This design was run with modified .lib files in place of the original ASAP7 PDK's. Gate delays, capacitances and power were changed (see the excerpt below), so these are not the results of the original ASAP7. The PDK's .lef, .gds and wire RC files are unchanged.

===== config.mk =====
export PLATFORM = asap7
export DESIGN_NAME = fifo_rd_ctrl_flat
export DESIGN_NICKNAME = d
export VERILOG_FILES = /design/src/rtl/fifo_rd_ctrl_if.sv /design/src/rtl/fifo_rd_ctrl.sv /design/src/flat_wrapper.sv
export SDC_FILE = /design/constraint.sdc
export NUM_CORES = 1
export LEC_CHECK = 0
export BC_NLDM_LIB_FILES = /design/modified/asap7sc7p5t_AO_RVT_FF_nldm_211120.lib /design/modified/asap7sc7p5t_INVBUF_RVT_FF_nldm_220122.lib /design/modified/asap7sc7p5t_OA_RVT_FF_nldm_211120.lib /design/modified/asap7sc7p5t_SIMPLE_RVT_FF_nldm_211120.lib /design/modified/asap7sc7p5t_SEQ_RVT_FF_nldm_220123.lib
export BUFFER_PORTS_ARGS = -buffer_cell BUFx4_ASAP7_75t_R
export CAP_MARGIN = 10
export CORE_MARGIN = 1.5
export CORE_UTILIZATION = 45
export CORNER = BC
export DETAILED_ROUTE_END_ITERATION = 7
export PLACE_DENSITY = 0.67
export SKIP_LAST_GASP = 1
export SLEW_MARGIN = 10
export SYNTH_ARGS = -nofsm -noshare
export SYNTH_HDL_FRONTEND = slang
export SYNTH_SLANG_ARGS = --single-unit

===== constraint.sdc =====
# times in ps, capacitances in fF
create_clock -name clk -period 360 [get_ports clk]
set_input_delay 36 -clock clk [delete_from_list [all_inputs] [get_ports clk]]
set_output_delay 36 -clock clk [all_outputs]
set_load 10 [all_outputs]

===== src/rtl/fifo_rd_ctrl_if.sv =====
// Read-side bundle between the VGA pixel fetch and the async FIFO read controller.
// Carries the read request, the synchronized write pointer, and all read-domain status.
// The master modport is the fetch/sync side; the slave modport is the controller.
interface fifo_rd_ctrl_if #(
  parameter int ADDR_W = 9
);
  logic              rd_en;
  logic [ADDR_W:0]   rq2_wptr;
  logic [ADDR_W-1:0] raddr;
  logic [ADDR_W:0]   rptr;
  logic              empty;
  logic              almost_empty;
  logic [ADDR_W:0]   rd_level;
  logic              rd_valid;
  logic              underflow;

  modport master (
    output rd_en, rq2_wptr,
    input  raddr, rptr, empty, almost_empty, rd_level, rd_valid, underflow
  );

  modport slave (
    input  rd_en, rq2_wptr,
    output raddr, rptr, empty, almost_empty, rd_level, rd_valid, underflow
  );
endinterface


===== src/rtl/fifo_rd_ctrl.sv =====
// Read-domain pointer/flag controller of the camera-to-VGA async FIFO.
// Latency: flags/level update at the edge after a read or rq2_wptr change; rd_valid 1 cycle after read.
// Backpressure: a read is taken only when rd_en=1 and empty=0; rd_en while empty pulses underflow.
module fifo_rd_ctrl #(
  parameter int ADDR_W    = 9,
  parameter int AE_THRESH = 4
) (
  input  logic           clk,
  input  logic           rst_n,
  fifo_rd_ctrl_if.slave  bus
);

  logic [ADDR_W:0] rbin;
  logic [ADDR_W:0] rbin_next;
  logic [ADDR_W:0] wbin;
  logic [ADDR_W:0] level_next;
  logic [ADDR_W:0] rptr_next;
  logic            rd_ok;

  // The registered empty flag is the only gate on a read, so there is no input->output path.
  assign rd_ok      = bus.rd_en & ~bus.empty;
  assign rbin_next  = rbin + {{ADDR_W{1'b0}}, rd_ok};
  assign rptr_next  = (rbin_next >> 1) ^ rbin_next;
  assign level_next = wbin - rbin_next;

  // RAM address comes straight from the binary pointer register.
  assign bus.raddr = rbin[ADDR_W-1:0];

  // Gray-to-binary of the synchronized write pointer: bit i is the XOR of all gray bits >= i.
  always_comb begin
    wbin = '0;
    for (int i = 0; i <= ADDR_W; i++) begin
      wbin[i] = ^(bus.rq2_wptr >> i);
    end
  end

  // Pointer, flag and level registers; flags are computed from the post-read pointer so the
  // last read sets empty at the same edge, and synchronizer lag only delays empty deassertion.
  always_ff @(posedge clk) begin
    if (!rst_n) begin
      rbin             <= '0;
      bus.rptr         <= '0;
      bus.empty        <= 1'b1;
      bus.almost_empty <= 1'b1;
      bus.rd_level     <= '0;
      bus.rd_valid     <= 1'b0;
      bus.underflow    <= 1'b0;
    end else begin
      rbin             <= rbin_next;
      bus.rptr         <= rptr_next;
      bus.empty        <= (rptr_next == bus.rq2_wptr);
      bus.almost_empty <= (level_next <= (ADDR_W+1)'(AE_THRESH));
      bus.rd_level     <= level_next;
      bus.rd_valid     <= rd_ok;
      bus.underflow    <= bus.rd_en & bus.empty;
    end
  end

endmodule


===== src/flat_wrapper.sv =====
// flat-port wrapper written by rule: the top's interface ports become plain ports
module fifo_rd_ctrl_flat 
#(
  parameter int ADDR_W    = 9,
  parameter int AE_THRESH = 4
)
  (clk, rst_n, bus_rd_en, bus_rq2_wptr, bus_raddr, bus_rptr, bus_empty, bus_almost_empty, bus_rd_level, bus_rd_valid, bus_underflow);
  fifo_rd_ctrl_if #(.ADDR_W(ADDR_W)) bus_i ();
  input  logic clk;
  input  logic rst_n;
  input wire logic [$bits(bus_i.rd_en)-1:0] bus_rd_en;
  input wire logic [$bits(bus_i.rq2_wptr)-1:0] bus_rq2_wptr;
  output wire logic [$bits(bus_i.raddr)-1:0] bus_raddr;
  output wire logic [$bits(bus_i.rptr)-1:0] bus_rptr;
  output wire logic [$bits(bus_i.empty)-1:0] bus_empty;
  output wire logic [$bits(bus_i.almost_empty)-1:0] bus_almost_empty;
  output wire logic [$bits(bus_i.rd_level)-1:0] bus_rd_level;
  output wire logic [$bits(bus_i.rd_valid)-1:0] bus_rd_valid;
  output wire logic [$bits(bus_i.underflow)-1:0] bus_underflow;
  assign bus_i.rd_en = bus_rd_en;
  assign bus_i.rq2_wptr = bus_rq2_wptr;
  assign bus_raddr = bus_i.raddr;
  assign bus_rptr = bus_i.rptr;
  assign bus_empty = bus_i.empty;
  assign bus_almost_empty = bus_i.almost_empty;
  assign bus_rd_level = bus_i.rd_level;
  assign bus_rd_valid = bus_i.rd_valid;
  assign bus_underflow = bus_i.underflow;
  fifo_rd_ctrl #(.ADDR_W(ADDR_W), .AE_THRESH(AE_THRESH)) u_core (.clk(clk), .rst_n(rst_n), .bus(bus_i));
endmodule

===== asap7_excerpts/config.mk =====
# Excerpt of asap7/config.mk
# The design's config.mk overrides what is set with ?=.
export DONT_USE_CELLS          = *x1p*_ASAP7* *xp*_ASAP7*
export DONT_USE_CELLS          += SDF* ICG*
export MIN_ROUTING_LAYER       ?= M2
export MIN_CLK_ROUTING_LAYER   ?= M4
export MAX_ROUTING_LAYER       ?= M7

===== asap7_excerpts/tech.lef =====
# Excerpt of asap7/lef/asap7_tech_1x_201209.lef
LAYER M2
  TYPE ROUTING ;
  DIRECTION HORIZONTAL ;
  WIDTH 0.018 ;
  PITCH 0.045 0.036 ;
END M2
LAYER M3
  TYPE ROUTING ;
  DIRECTION VERTICAL ;
  PITCH 0.036 ;
  WIDTH 0.018 ;
END M3
LAYER M4
  TYPE ROUTING ;
  DIRECTION HORIZONTAL ;
  PITCH 0.048 ;
  WIDTH 0.024 ;
END M4
LAYER M5
  TYPE ROUTING ;
  DIRECTION VERTICAL ;
  PITCH 0.048 ;
  WIDTH 0.024 ;
END M5
LAYER M6
  TYPE ROUTING ;
  DIRECTION HORIZONTAL ;
  PITCH 0.064 ;
  WIDTH 0.032 ;
END M6
LAYER M7
  TYPE ROUTING ;
  DIRECTION VERTICAL ;
  PITCH 0.064 ;
  WIDTH 0.032 ;
  TYPE ROUTING ;
  DIRECTION VERTICAL ;
END M7
# Excerpt of asap7/lef/asap7sc7p5t_28_R_1x_220121a.lef
SITE asap7sc7p5t
  CLASS CORE ;
  SIZE 0.054 BY 0.270 ;
END asap7sc7p5t

===== asap7_excerpts/setRC.tcl =====
# Excerpt of asap7/setRC.tcl
# Resistance in kohm and capacitance in fF, per um of wire. Final timing uses extracted values instead.
set_layer_rc -layer M2 -resistance 4.62311E-02 -capacitance 1.84542E-01
set_layer_rc -layer M3 -resistance 3.63251E-02 -capacitance 1.53955E-01
set_layer_rc -layer M4 -resistance 2.03083E-02 -capacitance 1.89434E-01
set_layer_rc -layer M5 -resistance 1.93005E-02 -capacitance 1.71593E-01
set_layer_rc -layer M6 -resistance 1.18619E-02 -capacitance 1.76146E-01
set_layer_rc -layer M7 -resistance 1.25311E-02 -capacitance 1.47030E-01
set_wire_rc -signal -resistance 3.23151E-02 -capacitance 1.73323E-01
set_wire_rc -clock -resistance 5.13971E-02 -capacitance 1.44549E-01

===== asap7_excerpts/modified/cells.lib =====
/* Modified .lib (not the original ASAP7 values) */
/* Excerpt of the modified library that the flow read. Cells: for some kinds of gate, the type with
   the most total area after synthesis of the first run. Some cells of the worst setup path after
   synthesis of the first run are included. Some of that path's arcs have their delay table, with
   only the index points near the path's slews and loads. Of an arc's conditions, only those that
   set its delay on the path are kept. The other tables are samples, cut to their first index
   points. All files have the units and conditions of the first. Other cells, attributes and tables
   are omitted. */
/* /design/modified/asap7sc7p5t_AO_RVT_FF_nldm_211120.lib (modified) */
library (asap7sc7p5t_AO_RVT_FF_nldm_211120) {
  delay_model : table_lookup;
  capacitive_load_unit (1,ff);
  leakage_power_unit : "1pW";
  time_unit : "1ps";
  voltage_unit : "1V";
  input_threshold_pct_fall : 50;
  input_threshold_pct_rise : 50;
  nom_voltage : 0.77;
  output_threshold_pct_fall : 50;
  output_threshold_pct_rise : 50;
  slew_lower_threshold_pct_fall : 10;
  slew_lower_threshold_pct_rise : 10;
  slew_upper_threshold_pct_fall : 90;
  slew_upper_threshold_pct_rise : 90;
  lu_table_template (delay_template_7x7_x1) {
    variable_1 : input_net_transition;
    variable_2 : total_output_net_capacitance;
  }
  cell (AO21x1_ASAP7_75t_R) {
    area : 0.08748;
    leakage_power () {
      value : 99.2383;
    }
    pin (Y) {
      direction : output;
      function : "(A1 * A2) + (B)";
      timing () {
        related_pin : "B";
        timing_sense : positive_unate;
        timing_type : combinational;
        when : "(!A1 * A2)";
        cell_fall (delay_template_7x7_x1) {
          index_1 ("5, 10");
          index_2 ("1.44, 2.88, 5.76");
          values ( \
            "16.8255, 20.5421, 27.3218", \
            "17.9197, 21.6253, 28.4154" \
          );
        }
      }
    }
    pin (A1) {
      direction : input;
      capacitance : 0.613808;
    }
    pin (A2) {
      direction : input;
      capacitance : 0.627831;
    }
    pin (B) {
      direction : input;
      capacitance : 0.628118;
    }
  }
}
/* /design/modified/asap7sc7p5t_INVBUF_RVT_FF_nldm_220122.lib (modified) */
library (asap7sc7p5t_INVBUF_RVT_FF_nldm_211120) {
  lu_table_template (delay_template_7x7_x1) {
    variable_1 : input_net_transition;
    variable_2 : total_output_net_capacitance;
  }
  cell (BUFx2_ASAP7_75t_R) {
    area : 0.0729;
    leakage_power () {
      value : 95.6765;
    }
    pin (Y) {
      direction : output;
      function : "A";
    }
    pin (A) {
      direction : input;
      capacitance : 0.634746;
    }
  }
  cell (BUFx6f_ASAP7_75t_R) {
    area : 0.1458;
    pin (Y) {
      direction : output;
      function : "A";
      timing () {
        related_pin : "A";
        timing_sense : positive_unate;
        timing_type : combinational;
        cell_fall (delay_template_7x7_x1) {
          index_1 ("5, 10, 20");
          index_2 ("2.88, 5.76");
          values ( \
            "13.7613, 15.6857", \
            "15.7708, 17.6812", \
            "19.3999, 21.3399" \
          );
        }
      }
    }
    pin (A) {
      direction : input;
      capacitance : 1.46648;
    }
  }
  cell (INVx1_ASAP7_75t_R) {
    area : 0.04374;
    leakage_power () {
      value : 31.3116;
    }
    pin (Y) {
      direction : output;
      function : "!A";
      timing () {
        related_pin : "A";
        timing_sense : negative_unate;
        timing_type : combinational;
        cell_fall (delay_template_7x7_x1) {
          index_1 ("20, 40");
          index_2 ("0.72, 1.44, 2.88");
          values ( \
            "7.06933, 9.65219, 13.641", \
            "8.88347, 12.3659, 17.7596" \
          );
        }
      }
    }
    pin (A) {
      direction : input;
      capacitance : 0.642693;
    }
  }
}
/* /design/modified/asap7sc7p5t_OA_RVT_FF_nldm_211120.lib (modified) */
library (asap7sc7p5t_OA_RVT_FF_nldm_211120) {
  lu_table_template (delay_template_7x7_x1) {
    variable_1 : input_net_transition;
    variable_2 : total_output_net_capacitance;
  }
  cell (OA211x2_ASAP7_75t_R) {
    area : 0.11664;
    pin (Y) {
      direction : output;
      function : "(A1 * B * C) + (A2 * B * C)";
      timing () {
        related_pin : "A2";
        timing_sense : positive_unate;
        timing_type : combinational;
        cell_fall (delay_template_7x7_x1) {
          index_1 ("10, 20");
          index_2 ("1.44, 2.88, 5.76");
          values ( \
            "25.4421, 28.4511, 33.3669", \
            "28.746, 31.7553, 36.6173" \
          );
        }
      }
    }
    pin (A1) {
      direction : input;
      capacitance : 0.768456;
    }
    pin (A2) {
      direction : input;
      capacitance : 0.809995;
    }
    pin (B) {
      direction : input;
      capacitance : 0.620564;
    }
    pin (C) {
      direction : input;
      capacitance : 0.635111;
    }
  }
  cell (OA21x2_ASAP7_75t_R) {
    area : 0.10206;
    leakage_power () {
      value : 189.429;
    }
    pin (Y) {
      direction : output;
      function : "(A1 * B) + (A2 * B)";
    }
    pin (A1) {
      direction : input;
      capacitance : 0.878067;
    }
    pin (A2) {
      direction : input;
      capacitance : 0.920856;
    }
    pin (B) {
      direction : input;
      capacitance : 0.903576;
    }
  }
}
/* /design/modified/asap7sc7p5t_SIMPLE_RVT_FF_nldm_211120.lib (modified) */
library (asap7sc7p5t_SIMPLE_RVT_FF_nldm_250407) {
  lu_table_template (delay_template_7x7) {
    variable_1 : input_net_transition;
    variable_2 : total_output_net_capacitance;
  }
  power_lut_template (power_template_7x7) {
    variable_1 : input_transition_time;
    variable_2 : total_output_net_capacitance;
  }
  cell (AND2x2_ASAP7_75t_R) {
    area : 0.08748;
    cell_leakage_power : 118.806;
    leakage_power () {
      value : 118.806;
    }
    pin (Y) {
      direction : output;
      function : "(A * B)";
      internal_power () {
        related_pin : "B";
        rise_power (power_template_7x7) {
          index_1 ("5, 10");
          index_2 ("1.44, 2.88");
          values ( \
            "0.294512, 0.304347", \
            "0.290058, 0.298655" \
          );
        }
      }
    }
    pin (A) {
      direction : input;
      capacitance : 0.588148;
    }
    pin (B) {
      direction : input;
      capacitance : 0.600091;
    }
  }
  cell (AND3x1_ASAP7_75t_R) {
    area : 0.08748;
    pin (Y) {
      direction : output;
      function : "(A * B * C)";
      timing () {
        related_pin : "B";
        timing_sense : positive_unate;
        timing_type : combinational;
        cell_fall (delay_template_7x7) {
          index_1 ("10, 20");
          index_2 ("1.44, 2.88, 5.76");
          values ( \
            "10.3842, 12.9129, 17.7712", \
            "12.3407, 14.9, 19.7708" \
          );
        }
      }
    }
    pin (A) {
      direction : input;
      capacitance : 0.679455;
    }
    pin (B) {
      direction : input;
      capacitance : 0.636945;
    }
    pin (C) {
      direction : input;
      capacitance : 0.671234;
    }
  }
  cell (FAx1_ASAP7_75t_R) {
    area : 0.20412;
    cell_leakage_power : 136.704;
    leakage_power () {
      value : 136.704;
    }
    pin (CON) {
      direction : output;
      function : "(!A * !B) + (!A * !CI) + (!B * !CI)";
      timing () {
        related_pin : "A";
        timing_sense : negative_unate;
        timing_type : combinational;
        when : "(B * !CI)";
        cell_rise (delay_template_7x7) {
          index_1 ("5, 10");
          index_2 ("0.72, 1.44, 2.88");
          values ( \
            "11.9392, 15.1521, 21.5073", \
            "13.0903, 16.3141, 22.6881" \
          );
        }
      }
    }
    pin (SN) {
      direction : output;
      function : "(A * B * !CI) + (A * !B * CI) + (!A * B * CI) + (!A * !B * !CI)";
    }
    pin (A) {
      direction : input;
      capacitance : 2.14544;
    }
    pin (B) {
      direction : input;
      capacitance : 2.35408;
    }
    pin (CI) {
      direction : input;
      capacitance : 1.73385;
    }
  }
  cell (NAND2x1_ASAP7_75t_R) {
    area : 0.08748;
    cell_leakage_power : 54.7671;
    leakage_power () {
      value : 54.7671;
    }
    pin (Y) {
      direction : output;
      function : "(!A) + (!B)";
      timing () {
        related_pin : "A";
        timing_sense : negative_unate;
        timing_type : combinational;
        cell_rise (delay_template_7x7) {
          index_1 ("5, 10, 20");
          index_2 ("0.72, 1.44");
          values ( \
            "7.21209, 9.0742", \
            "8.7364, 10.6096", \
            "11.4337, 13.6625" \
          );
        }
      }
    }
    pin (A) {
      direction : input;
      capacitance : 1.39188;
    }
    pin (B) {
      direction : input;
      capacitance : 1.39391;
    }
  }
  cell (NOR2x1_ASAP7_75t_R) {
    area : 0.08748;
    cell_leakage_power : 41.2856;
    leakage_power () {
      value : 41.2856;
    }
    pin (Y) {
      direction : output;
      function : "(!A * !B)";
      timing () {
        related_pin : "A";
        timing_sense : negative_unate;
        timing_type : combinational;
        cell_rise (delay_template_7x7) {
          index_1 ("5, 10");
          index_2 ("0.72, 1.44");
          values ( \
            "5.28561, 6.75721", \
            "6.23502, 7.75359" \
          );
        }
      }
    }
    pin (A) {
      direction : input;
      capacitance : 1.04586;
    }
    pin (B) {
      direction : input;
      capacitance : 1.06002;
    }
  }
  cell (OR3x1_ASAP7_75t_R) {
    area : 0.08748;
    cell_leakage_power : 87.368;
    leakage_power () {
      value : 87.368;
    }
    pin (Y) {
      direction : output;
      function : "(A) + (B) + (C)";
      timing () {
        related_pin : "A";
        timing_sense : positive_unate;
        timing_type : combinational;
        cell_rise (delay_template_7x7) {
          index_1 ("5, 10, 20");
          index_2 ("0.72, 1.44, 2.88");
          values ( \
            "6.98987, 8.44627, 11.1761", \
            "7.97454, 9.43278, 12.1678", \
            "9.31952, 10.7988, 13.5712" \
          );
        }
      }
    }
    pin (A) {
      direction : input;
      capacitance : 0.640621;
    }
    pin (B) {
      direction : input;
      capacitance : 0.600923;
    }
    pin (C) {
      direction : input;
      capacitance : 0.633343;
    }
  }
  cell (XNOR2x1_ASAP7_75t_R) {
    area : 0.17496;
    pin (Y) {
      direction : output;
      function : "(A * B) + (!A * !B)";
      timing () {
        related_pin : "A";
        timing_sense : positive_unate;
        timing_type : combinational;
        when : "B";
        cell_fall (delay_template_7x7) {
          index_1 ("5, 10, 20");
          index_2 ("0.72, 1.44, 2.88");
          values ( \
            "10.9027, 12.1954, 14.6127", \
            "12.1572, 13.4697, 15.9235", \
            "14.2815, 15.6604, 18.1833" \
          );
        }
      }
    }
    pin (A) {
      direction : input;
      capacitance : 1.63078;
    }
    pin (B) {
      direction : input;
      capacitance : 1.64826;
    }
  }
  cell (XNOR2x2_ASAP7_75t_R) {
    area : 0.16038;
    cell_leakage_power : 123.492;
    leakage_power () {
      value : 123.492;
    }
    pin (Y) {
      direction : output;
      function : "(A * B) + (!A * !B)";
      internal_power () {
        related_pin : "B";
        rise_power (power_template_7x7) {
          index_1 ("5, 10");
          index_2 ("1.44, 2.88");
          values ( \
            "1.03782, 1.0542", \
            "1.02791, 1.0433" \
          );
        }
      }
    }
    pin (A) {
      direction : input;
      capacitance : 1.04977;
    }
    pin (B) {
      direction : input;
      capacitance : 0.98391;
    }
  }
}
/* /design/modified/asap7sc7p5t_SEQ_RVT_FF_nldm_220123.lib (modified) */
library (asap7sc7p5t_SEQ_RVT_FF_nldm_220123) {
  lu_table_template (delay_template_7x7) {
    variable_1 : input_net_transition;
    variable_2 : total_output_net_capacitance;
  }
  power_lut_template (passive_power_template_7x1) {
    variable_1 : input_transition_time;
  }
  cell (DFFHQNx1_ASAP7_75t_R) {
    area : 0.2916;
    leakage_power () {
      value : 159.74;
    }
    pin (QN) {
      direction : output;
      function : "IQN";
      timing () {
        related_pin : "CLK";
        timing_sense : non_unate;
        timing_type : rising_edge;
        cell_rise (delay_template_7x7) {
          index_1 ("5, 10, 20");
          index_2 ("0.72, 1.44");
          values ( \
            "34.0924, 37.4571", \
            "35.6811, 39.0055", \
            "38.2706, 41.6373" \
          );
        }
      }
    }
    pin (CLK) {
      direction : input;
      capacitance : 0.689053;
      internal_power () {
        when : "(!D * !QN)";
        fall_power (passive_power_template_7x1) {
          index_1 ("5, 10, 20");
          values ( \
            "0.656944, 0.651641, 0.646922" \
          );
        }
      }
    }
    pin (D) {
      direction : input;
      capacitance : 0.820182;
    }
    ff (IQN,IQNN) {
      clocked_on : "CLK";
      next_state : "!D";
    }
  }
}

Results with the modified .lib:
# [Use of the excerpt's cells after synthesis of the first run]
[synth_cell_usage] cell="DFFHQNx1" n=33 area_um2=9.623
[synth_cell_usage] cell="XNOR2x2" n=47 area_um2=7.538
[synth_cell_usage] cell="AND2x2" n=36 area_um2=3.149
[synth_cell_usage] cell="INVx1" n=41 area_um2=1.793
[synth_cell_usage] cell="XNOR2x1" n=6 area_um2=1.050
[synth_cell_usage] cell="OA21x2" n=10 area_um2=1.021
[synth_cell_usage] cell="AND3x1" n=11 area_um2=0.962
[synth_cell_usage] cell="AO21x1" n=9 area_um2=0.787
[synth_cell_usage] cell="OR3x1" n=7 area_um2=0.612
[synth_cell_usage] cell="BUFx2" n=8 area_um2=0.583
[synth_cell_usage] cell="OA211x2" n=5 area_um2=0.583
[synth_cell_usage] cell="NAND2x1" n=6 area_um2=0.525
[synth_cell_usage] cell="NOR2x1" n=6 area_um2=0.525
[synth_cell_usage] cell="FAx1" n=1 area_um2=0.204
[synth_cell_usage] cell="BUFx6f" n=1 area_um2=0.146
[synth_cell_usage] cell="types not in the excerpt (21)" n=46 area_um2=6.153
[synth_cell_usage] cell="total" n=273 area_um2=35.254

# [Slew, load and delay along the worst setup path after synthesis of the first run]
# No wires, ideal clock.
[synth_launch] kind="input-to-reg" port_arrival_ps=36.0
[synth_path_arcs] cell="XNOR2x2" arc="A to Y" edges="fall to rise" input_slew_ps=0.0 fanout=10 output_load_fF=11.16 arc_delay_ps=27.5 out_arrival_ps=63.5
[synth_path_arcs] cell="XNOR2x1" arc="B to Y" edges="rise to rise" input_slew_ps=30.7 fanout=1 output_load_fF=0.98 arc_delay_ps=15.7 out_arrival_ps=79.2
[synth_path_arcs] cell="XNOR2x2" arc="B to Y" edges="rise to fall" input_slew_ps=13.0 fanout=5 output_load_fF=5.48 arc_delay_ps=27.2 out_arrival_ps=106.4
[synth_path_arcs] cell="XNOR2x1" arc="A to Y" edges="fall to fall" input_slew_ps=15.3 fanout=2 output_load_fF=1.85 arc_delay_ps=15.3 out_arrival_ps=121.7
[synth_path_arcs] cell="AND3x1" arc="B to Y" edges="fall to fall" input_slew_ps=11.5 fanout=1 output_load_fF=1.46 arc_delay_ps=10.7 out_arrival_ps=132.4
[synth_path_arcs] cell="BUFx6f" arc="A to Y" edges="fall to fall" input_slew_ps=7.2 fanout=4 output_load_fF=5.54 arc_delay_ps=16.4 out_arrival_ps=148.8
[synth_path_arcs] cell="FAx1" arc="A to CON" edges="fall to rise" input_slew_ps=9.6 fanout=2 output_load_fF=1.69 arc_delay_ps=17.3 out_arrival_ps=166.1
[synth_path_arcs] cell="INVx1" arc="A to Y" edges="rise to fall" input_slew_ps=29.8 fanout=2 output_load_fF=1.44 arc_delay_ps=11.0 out_arrival_ps=177.1
[synth_path_arcs] cell="OA21x2" arc="A1 to Y" edges="fall to fall" input_slew_ps=13.4 fanout=1 output_load_fF=0.56 arc_delay_ps=18.7 out_arrival_ps=195.8
[synth_path_arcs] cell="AO221x1" arc="B1 to Y" edges="fall to fall" input_slew_ps=6.5 fanout=3 output_load_fF=2.34 arc_delay_ps=24.0 out_arrival_ps=219.8
[synth_path_arcs] cell="OA211x2" arc="A2 to Y" edges="fall to fall" input_slew_ps=16.2 fanout=1 output_load_fF=0.63 arc_delay_ps=25.8 out_arrival_ps=245.6
[synth_path_arcs] cell="AO21x1" arc="B to Y" edges="fall to fall" input_slew_ps=9.9 fanout=1 output_load_fF=1.63 arc_delay_ps=18.4 out_arrival_ps=264.0
[synth_path_arcs] cell="XNOR2x1" arc="A to Y" edges="fall to fall" input_slew_ps=11.2 fanout=2 output_load_fF=1.48 arc_delay_ps=13.8 out_arrival_ps=277.8
[synth_path_arcs] cell="OA21x2" arc="A1 to Y" edges="fall to fall" input_slew_ps=10.2 fanout=1 output_load_fF=0.97 arc_delay_ps=18.7 out_arrival_ps=296.5
[synth_path_arcs] cell="AOI211x1" arc="B to Y" edges="fall to rise" input_slew_ps=7.5 fanout=1 output_load_fF=0.82 arc_delay_ps=10.1 out_arrival_ps=306.6
[synth_path_end] arrival_ps=306.6 t_required_ps=345.7 setup_slack_ps=39.1

Results with the modified .lib:
==> results of run 1 <==
[cell type report]
class / instances / area (sq um)
multi-input cells: 190 / 23.1
well taps: 64 / 1.87
clock buffers: 6 / 0.685
repair buffers: 48 / 4.84
fillers: 410 / 33.7
inverters: 41 / 1.79
clock inverters: 2 / 0.437
flip-flops and latches: 33 / 9.62
[cells by family (layout without fill, tap and decap cells)]
group,count (synthesis),after routing,share of synthesized area
XOR/XNOR,61,61,0.280
adder cells (fa/ha/maj),1,1,0.00579
AO/OA/AOI/OAI,44,44,0.146
flip-flops,33,33,0.273
buffers and inverters,50,97,0.0715
AND/OR/NAND/NOR,84,84,0.223
[cell usage in the layout, fill, tap and decap left out, drive strengths merged, types with 3 or more instances in the layout]
cell type	synthesis	final
BUF	9	54
XNOR2	53	53
INV	41	42
AND2	36	36
DFFHQN	33	33
AND3	12	12
OA21	10	10
OR3	10	10
AO21	9	9
XOR2	8	8
OR2	7	7
NAND2	6	6
NOR2	6	6
OA211	5	5
AO22	4	4
AOI21	4	4
OAI21	3	3
[state kept, by name (all words and copies together), names as in the netlist]
register	cells
u_core.rbin	10
u_core.bus.rd_level	10
u_core.bus.empty	1
u_core.bus.rptr	9
u_core.bus.underflow	1
u_core.bus.rd_valid	1
u_core.bus.almost_empty	1
[where the power goes]
part | switching, mW | internal, mW | total, mW
sequential | 0.00441 | 0.143 | 0.147
clock | 0.0699 | 0.0389 | 0.109
combinational | 0.133 | 0.0941 | 0.227
[through the flow]
step           worst slack (ps)  power (mW)  hold slack [ps]
2_1_floorplan              39.1       0.342             33.7
4_1_cts                    52.3       0.487             12.7
3_5_place_dp               20.5       0.380             39.0
6_report                   50.9       0.483             14.2
5_1_grt                    41.6       0.499             11.9
3_3_place_gp               23.1       0.380             38.6
[critical path, cell delays in order, from the launching register on]
cell	delay, ps
DFFHQNx1	50
NAND2x1	26
OR5x1	23
XNOR2x2	29
OA21x2	17
OR3x1	16
OA21x2	15
AO221x1	27
OA211x2	26
AO21x1	18
XNOR2x1	14
OA21x2	19
AOI211x1	10
[routing by layer]
layer  vias to the layer above  GRT usage  wire (um)
M1                         953          -          -
M2                        1169      0.134        263
M3                          95      0.108        276
M4                          27     0.0171         48
M5                           0     0.0167         27
M6                           0          0          0
M7                           -          0          0
[worst paths after layout]
| kind | start | to | depth (start not counted) |
|---|---|---|---|
| setup / recovery | u_core.bus.empty | u_core.bus.almost_empty | 12 |
| hold / removal | bus_rd_en | u_core.bus.rd_valid | 3 |
| setup reg to reg | u_core.bus.empty | u_core.bus.almost_empty | 12 |
| hold reg to reg | u_core.bus.empty | u_core.bus.rd_valid | 1 |
[cell usage after synthesis]
cell	instances
OR4x1	1
AO221x2	1
AND2x2	36
AND5x1	2
DFFHQNx1	33
OR2x4	1
AO32x1	1
AO22x1	4
AOI211x1	1
BUFx6f	1
AND3x1	11
OA211x2	5
OA31x2	1
XNOR2x1	6
OR3x1	7
FAx1	1
INVx1	41
NOR2x1	6
NAND2x1	6
OR3x4	2
AO21x1	9
AND3x4	1
AOI22x1	1
OAI21x1	3
OR3x2	1
OR5x1	2
OR2x2	6
OA222x2	1
NOR3x1	2
OA21x2	10
AO221x1	1
OA22x2	2
BUFx2	8
AOI21x1	4
XOR2x2	8
XNOR2x2	47
[repair_timing]
| action | 4_1_cts | 5_1_grt |
|---|---|---|
| endpoints found under the hold margin | 2 | 0 |
| setup endpoints to repair | 0 | 0 |
| hold buffers | 1 | 0 |
==> flow_metrics.env, run 1 <==
export IMPL_gp_congestion=0.523
export IMPL_placed_cell_area_sq_um=41.2
export IMPL_worst_setup_path_end_kind="register"
export IMPL_rsz0062_at_grt="no"
export IMPL_post_route_min_period_ps=309
export IMPL_start_util=0.464
export IMPL_dieWidth_um=11.9
export IMPL_netlist_instances=273
export IMPL_critPathLaunchType="register"
export IMPL_grt_pass1_vias=2137
export IMPL_cts_sinks=33
export IMPL_final_setup_tns_ps=0
export IMPL_slew_limit_headroom=0.815
export IMPL_synth_area_sq_um=35.3
export IMPL_area_growth_pct=20.1
export IMPL_path_clk_slew_ps=43
export IMPL_tritoncts="built"
export IMPL_overflow=0
export IMPL_power_density_nw_per_um2=11400
export IMPL_hold_path_class="input port to register"
export IMPL_hold_viol=0
export IMPL_skew_ps=6.70
export IMPL_diodes=0
export IMPL_rows=32
export IMPL_pin_count=46
export IMPL_syn_nets=287
export IMPL_leakagePower_nw=33.1
export IMPL_ant_nets=0
export IMPL_die_h_um=11.9
export IMPL_ys_ff_latch=33
export IMPL_slew_violations=0
export IMPL_firstDrtPassIters=2
export IMPL_worstPathArrival_ps=348
export IMPL_critPathKind="register to register"
export IMPL_totalWireLength_um=616
export IMPL_cp_max_fo=6
export IMPL_fin_cells=384
export IMPL_cts_buffers=5
export IMPL_htree_levels=2
export IMPL_track_usage=0.0567
export IMPL_drv_cap=0
export IMPL_drc_errors=0
export IMPL_place_inst=375
export IMPL_fin_area_sq_um=42.4
export IMPL_synth_largest_area_cell="DFFHQNx1"
export IMPL_synth_top_cell_area_share=0.273
export IMPL_worstPathRequired_ps=398
export IMPL_syn_area_per_cell_sq_um=0.129
export IMPL_synth_area_top_cells="DFFHQNx1, XNOR2x2, AND2x2, INVx1, XOR2x2"
export IMPL_status="completed"
export IMPL_grt_pass1_wl_um=1020
export IMPL_finish_utilization=0.557
export IMPL_root_buffer="BUFx2"
export IMPL_cts_buffer_depth=2
export IMPL_drive_above_1_share=0.556
export IMPL_ys_warn_count=1
export IMPL_synth_cell_type_count=36
export IMPL_routedWlPerCell_um=1.60
export IMPL_ir_worst_vdd_v=0.00326
export IMPL_period_share=0.859
export IMPL_vias=2244
export IMPL_via_per_inst=5.84
export IMPL_tightest_slew_ps=59.2
export IMPL_finalNetCount=333
export IMPL_grt_start_max_net_pins=35
export IMPL_coreArea_sq_um=76.0
export IMPL_rrSetupSlack_ps=51
export IMPL_die_area_sq_um=140
export IMPL_yosysSeqAreaShare=0.273
export IMPL_cts_setup_buffers=0
export IMPL_portBuffers=45
export IMPL_post_cts_resized=0
export IMPL_max_freq_ghz=3.24
export IMPL_drt_iter0_drc=33
export IMPL_setup_violations=0
export IMPL_dpl_hpwl_um=512
export IMPL_clk_latency_ps=52
Note: power is estimated with default switching activity, not from simulation.
==> run 2: changes to the inputs <==
PLACE_DENSITY = unset   (was 0.67)
PLACE_DENSITY_LB_ADDON = 0.2   (was unset)
Results with the modified .lib:
==> flow_metrics.env, run 2 (synthesis results as in run 1) <==
export IMPL_drt_iter0_drc=54
export IMPL_num_fill_cells=428
export IMPL_ir_worst_vdd_v=0.00316
export IMPL_hold_viol=0
export IMPL_grt_start_max_net_pins=35
export IMPL_post_cts_resized=0
export IMPL_grt_pass1_vias=2077
export IMPL_cts_sinks=33
export IMPL_cts_buffers=5
export IMPL_worstPathRequired_ps=398
export IMPL_clk_latency_ps=51
export IMPL_rsz0062_at_grt="no"
export IMPL_drv_cap=0
export IMPL_ant_nets=0
export IMPL_die_area_sq_um=140
export IMPL_max_freq_ghz=3.26
export IMPL_pin_count=46
export IMPL_critPathLaunchType="register"
export IMPL_worst_setup_path_end_kind="register"
export IMPL_path_clk_slew_ps=36
export IMPL_path_cells="NAND2x1 -> OR2x2 -> XNOR2x2 -> FAx1 -> INVx1 -> OA21x2 -> AO221x1 -> OA211x2 -> AO21x1 -> XNOR2x1 -> OA21x2 -> AOI211x1"
export IMPL_finalNetCount=333
export IMPL_via_per_inst=5.82
export IMPL_ctsHoldBuffers=1
export IMPL_period_share=0.851
export IMPL_rows=32
export IMPL_leakagePower_nw=33.4
export IMPL_firstDrtPassIters=2
export IMPL_diodes=0
export IMPL_max_stage_delay_ps=49
export IMPL_cts_setup_buffers=0
export IMPL_vias=2233
export IMPL_setup_violations=0
export IMPL_cts_buffer_depth=2
export IMPL_final_setup_tns_ps=0
export IMPL_tritoncts="built"
export IMPL_crit_path_frequent_cell="OA21x2"
export IMPL_routedWlPerCell_um=1.58
export IMPL_totalWireLength_um=605
export IMPL_grt_pass1_wl_um=976
export IMPL_reg_top3="u_core.bus.rd_level: 10 flops, u_core.rbin: 10 flops, u_core.bus.rptr: 9 flops"
export IMPL_drive_above_1_share=0.556
export IMPL_dieWidth_um=11.9
export IMPL_rrSetupSlack_ps=54
export IMPL_placed_cell_area_sq_um=41.2
export IMPL_holdWs_ps=14.6
export IMPL_skew_ps=5.42
export IMPL_path_delay_family="compound AO/OA/AOI/OAI gates"
export IMPL_tightest_slew_ps=58.3
export IMPL_start_util=0.464
export IMPL_hold_path_class="input port to register"
export IMPL_critPathSlowestCell="DFFHQNx1"
export IMPL_slew_violations=0
export IMPL_overflow=0
export IMPL_cp_max_fo=7
export IMPL_drc_errors=0
export IMPL_worstPathArrival_ps=344
export IMPL_coreArea_sq_um=76.0
export IMPL_layout_commonest_cell="XNOR2x2"
export IMPL_track_usage=0.0546
export IMPL_root_buffer="BUFx2"
export IMPL_dpl_hpwl_um=509
export IMPL_portBuffers=45
export IMPL_crit_buf_inv=1
export IMPL_htree_levels=2
export IMPL_critPathKind="register to register"
export IMPL_slew_limit_headroom=0.818
export IMPL_power_mw=0.494
export IMPL_gp_congestion=0.524
export IMPL_power_density_nw_per_um2=11700
export IMPL_die_h_um=11.9
export IMPL_fin_area_sq_um=42.3
export IMPL_status="completed"
export IMPL_post_route_min_period_ps=306
export IMPL_final_cell_mix="XNOR2x2, BUFx4, INVx1"
export IMPL_area_growth_pct=20.0
## run 2: changes by cell type in the layout (fill, tap and decap cells not counted), sizes merged
| cell | change |
|---|---|
| BUF | +1 |
| CKINVDC | -1 |
## run 2: cell type report
class	instances	area, sq um	area share
sequential	33	9.62	0.227
clock inverter	1	0.0729	0.00172
multi-input combinational	190	23.1	0.546
tap	64	1.87	0.0441
inverter	41	1.79	0.0424
timing repair buffer	48	4.84	0.114
clock buffer	7	1.01	0.0238
## run 2: path summary, 6_finish.rpt
| path | start | endpoint | depth (start not counted) |
|---|---|---|---|
| max | u_core.bus.empty | u_core.bus.almost_empty | 12 |
| min | bus_rd_en | u_core.bus.rd_valid | 3 |
| max reg2reg | u_core.bus.empty | u_core.bus.almost_empty | 12 |
| min reg2reg | u_core.bus.empty | u_core.bus.rd_valid | 1 |
## run 2: worst reg2reg max path: cells and delay by family, from the launching register on
family / cells / stage delay [ps]
AOI/OAI and AO/OA: 6 / 118
and+or+nand+nor: 2 / 50
xor gates and xnor gates: 2 / 43
adders and majority gates: 1 / 22
buffers and inverters: 1 / 12
DFF: 1 / 49
## run 2: report_power, final
part / internal, mW / switching, mW / leakage, nW
Sequential: 0.143 / 0.00443 / 5.67
Combinational: 0.0940 / 0.132 / 26.7
Clock: 0.0563 / 0.0654 / 1.00
Total: 0.293 / 0.201 / 33.4
## run 2: stage by stage
step | util | std cells | setup slack, ps
floorplan | - | 273 | 39.1
global placement | 0.541 | 375 | 18.9
detailed placement | 0.541 | 375 | 16.9
CTS | 0.556 | 384 | 53.5
global route | 0.556 | 384 | 43.3
finish | 0.556 | 384 | 53.7
## run 2: per-layer routing
| layer | share of wire | wire length [um] | vias to the layer above | global-route usage |
|---|---|---|---|---|
| M6 | 0 | 0 | 0 | 0 |
| M2 | 0.43 | 262 | 1159 | 0.130 |
| M3 | 0.43 | 261 | 92 | 0.0975 |
| M5 | 0.050 | 30 | 0 | 0.0215 |
| M7 | 0 | 0 | - | 0 |
| M1 | - | - | 953 | - |
| M4 | 0.084 | 51 | 29 | 0.0188 |
==> run 3: changes to the inputs <==
ABC_AREA = 1   (was unset)
CAP_MARGIN = unset   (was 10)
Results with the modified .lib:
==> flow_metrics.env, run 3 <==
export IMPL_netlist_instances=304
export IMPL_rsz0062_at_grt="no"
export IMPL_htree_levels=2
export IMPL_path_clk_slew_ps=38
export IMPL_drive_above_1_share=0.454
export IMPL_rows=33
export IMPL_synth_most_common_cell="NOR2x1"
export IMPL_worstPathRequired_ps=400
export IMPL_synthSimpleGateAreaFrac=0.425
export IMPL_die_h_um=12.2
export IMPL_num_fill_cells=467
export IMPL_firstDrtPassIters=2
export IMPL_cp_endpoint="u_core.bus.almost_empty"
export IMPL_grt_pass1_vias=2282
export IMPL_ant_nets=0
export IMPL_synth_area_sq_um=38.0
export IMPL_slew_violations=0
export IMPL_pin_count=46
export IMPL_die_area_sq_um=149
export IMPL_vias=2305
export IMPL_area_growth_pct=19.6
export IMPL_synth_largest_area_cell="DFFHQNx1"
export IMPL_rrSetupSlack_ps=98
export IMPL_synthArstFlopShare=0
export IMPL_max_freq_ghz=3.81
export IMPL_finish_utilization=0.559
export IMPL_final_cell_mix="NOR2x1, INVx1, BUFx4"
export IMPL_grt_pass1_wl_um=1050
export IMPL_clk_latency_ps=50
export IMPL_dieWidth_um=12.2
export IMPL_start_util=0.467
export IMPL_worst_setup_path_end_kind="register"
export IMPL_layout_commonest_cell="NOR2x1"
export IMPL_synth_xor_area_frac=0.211
export IMPL_coreArea_sq_um=81.3
export IMPL_root_buffer="BUFx2"
export IMPL_period_share=0.729
export IMPL_dpl_hpwl_um=530
export IMPL_synth_top_cell_area_share=0.253
export IMPL_startpoint="u_core.bus.empty"
export IMPL_grt_start_max_net_pins=20
export IMPL_power_density_nw_per_um2=11500
export IMPL_syn_nets=318
export IMPL_gp_congestion=0.523
export IMPL_cp_max_fo=6
export IMPL_holdWs_ps=11.7
export IMPL_critPathLaunchType="register"
export IMPL_skew_ps=5.25
export IMPL_ys_ff_latch=33
export IMPL_critPathKind="register to register"
export IMPL_syn_area_per_cell_sq_um=0.125
export IMPL_synth_comb_area_leader="simple AND/OR/NAND/NOR gates"
export IMPL_via_per_inst=5.48
export IMPL_pre_cts_slack_ps=68.2
export IMPL_reg_top3="u_core.bus.rd_level: 10 flops, u_core.rbin: 10 flops, u_core.bus.rptr: 9 flops"
export IMPL_ir_worst_vdd_v=0.00242
export IMPL_worstPathArrival_ps=302
export IMPL_post_route_min_period_ps=262
export IMPL_cts_sinks=33
export IMPL_cts_buffers=5
export IMPL_setup_violations=0
export IMPL_final_setup_tns_ps=0
export IMPL_post_cts_resized=0
export IMPL_cts_buffer_depth=2
export IMPL_synth_cell_type_count=25
export IMPL_track_usage=0.0541
export IMPL_drc_errors=0
export IMPL_portBuffers=45
export IMPL_routedWlPerCell_um=1.47
export IMPL_synthFlopType="DFFHQNx1"
export IMPL_tritoncts="built"
export IMPL_layout_setup_ws_ps=97.7
export IMPL_ctsHoldBuffers=1
export IMPL_synthAdderAreaFrac=0.0123
export IMPL_diodes=0
export IMPL_yosysSeqAreaShare=0.253
export IMPL_slew_limit_headroom=0.796
export IMPL_drt_iter0_drc=30
export IMPL_leakagePower_nw=30.3
export IMPL_totalWireLength_um=620
export IMPL_finalNetCount=368
export IMPL_status="completed"
export IMPL_r2r_cells=16
export IMPL_cts_setup_buffers=0
export IMPL_hold_viol=0
export IMPL_r2r_end="u_core.bus.almost_empty"
export IMPL_tightest_slew_ps=65.4
export IMPL_synth_compound_area_frac=0.0246
export IMPL_overflow=0
export IMPL_rr_startpoint="u_core.bus.empty"
export IMPL_hold_path_class="input port to register"
export IMPL_synthTopCellsByCount="NOR2x1, INVx1, XOR2x2"
export IMPL_drv_cap=0
export IMPL_synth_area_top_cells="DFFHQNx1, XOR2x2, NOR2x1, NOR3x1, NOR2x2"
export IMPL_ys_warn_count=1
run 3: changes by cell type after synthesis, moves of 5 or more:
cell | previous run | this run
NOR2x1 | 6 | 65
XNOR2x2 | 47 | 10
XOR2x2 | 8 | 40
NOR2x2 | 0 | 16
NOR3x1 | 2 | 16
INVx1 | 41 | 53
AND2x2 | 36 | 25
OA21x2 | 10 | 0
AO21x1 | 9 | 0
OR3x1 | 7 | 0
XNOR2x1 | 6 | 0
BUFx2 | 8 | 3
OA211x2 | 5 | 0
run 3: through the flow:
step                      instances  total power, mW  instance area (sq um)
after CTS                       421            0.525                   45.4
after detailed placement        412            0.404                   44.3
after global routing            421            0.541                   45.4
final                           421            0.521                   45.4
after global placement          412            0.403                   44.3
after floorplan                 304            0.366                   38.0
run 3: kinds of logic after synthesis:
kind of cell | after synthesis
and+or+nand+nor | 150
buffers and inverters | 60
xor gates and xnor gates | 50
DFF | 33
AOI/OAI and AO/OA | 8
adders and majority gates | 3
run 3: worst min path at each step:
| stage | startpoint | endpoint | slack (ps) | cells past startpoint |
|---|---|---|---|---|
| floorplan | bus_rd_en | u_core.bus.rd_valid | 34 | 1 |
| global placement | u_core.bus.empty | u_core.bus.rd_valid | 39 | 1 |
| detailed placement | u_core.bus.empty | u_core.bus.rd_valid | 39 | 1 |
| CTS | rst_n | u_core.rbin[1] | 11 | 2 |
| global route | rst_n | u_core.rbin[0] | 10 | 2 |
| finish | rst_n | u_core.rbin[0] | 12 | 2 |
run 3: worst max-delay path, cell delays in order, from the launching register on:
cell and delay (ps):
DFFHQNx1 50, NAND2x1 24, NOR2x2 14, NOR2x1 13
INVx1 11, NOR2x2 11, FAx1 15, INVx1 16
NOR3x1 12, NOR2x1 10, NOR2x1 9, AOI21x1 10
XOR2x2 23, NAND2x1 7, NOR2x1 6, AOI21x1 11
NOR3x2 7
run 3: cell type report:
class                   instances  area (sq um)  share of cell area
clock inverters                 1        0.0729             0.00160
well taps                      66          1.92              0.0424
inverters                      57          2.58              0.0568
multi-input cells             211          25.6               0.563
flip-flops and latches         33          9.62               0.212
clock buffers                   7          1.01              0.0221
repair buffers                 46          4.67               0.103
run 3: report_power, final:
part	leakage [nW]	switching [mW]	internal, mW	total [mW]
logic	23.6	0.170	0.0831	0.253
registers	5.68	0.00394	0.141	0.145
clock network	1.00	0.0666	0.0564	0.123
run 3: layer usage:
layer	GRT usage	part of all wire	wire length [um]
M2	0.116	0.40	250
M3	0.110	0.49	303
M4	0.0191	0.068	42
M5	0.0170	0.037	23
M6	0	0	0
M7	0	0	0
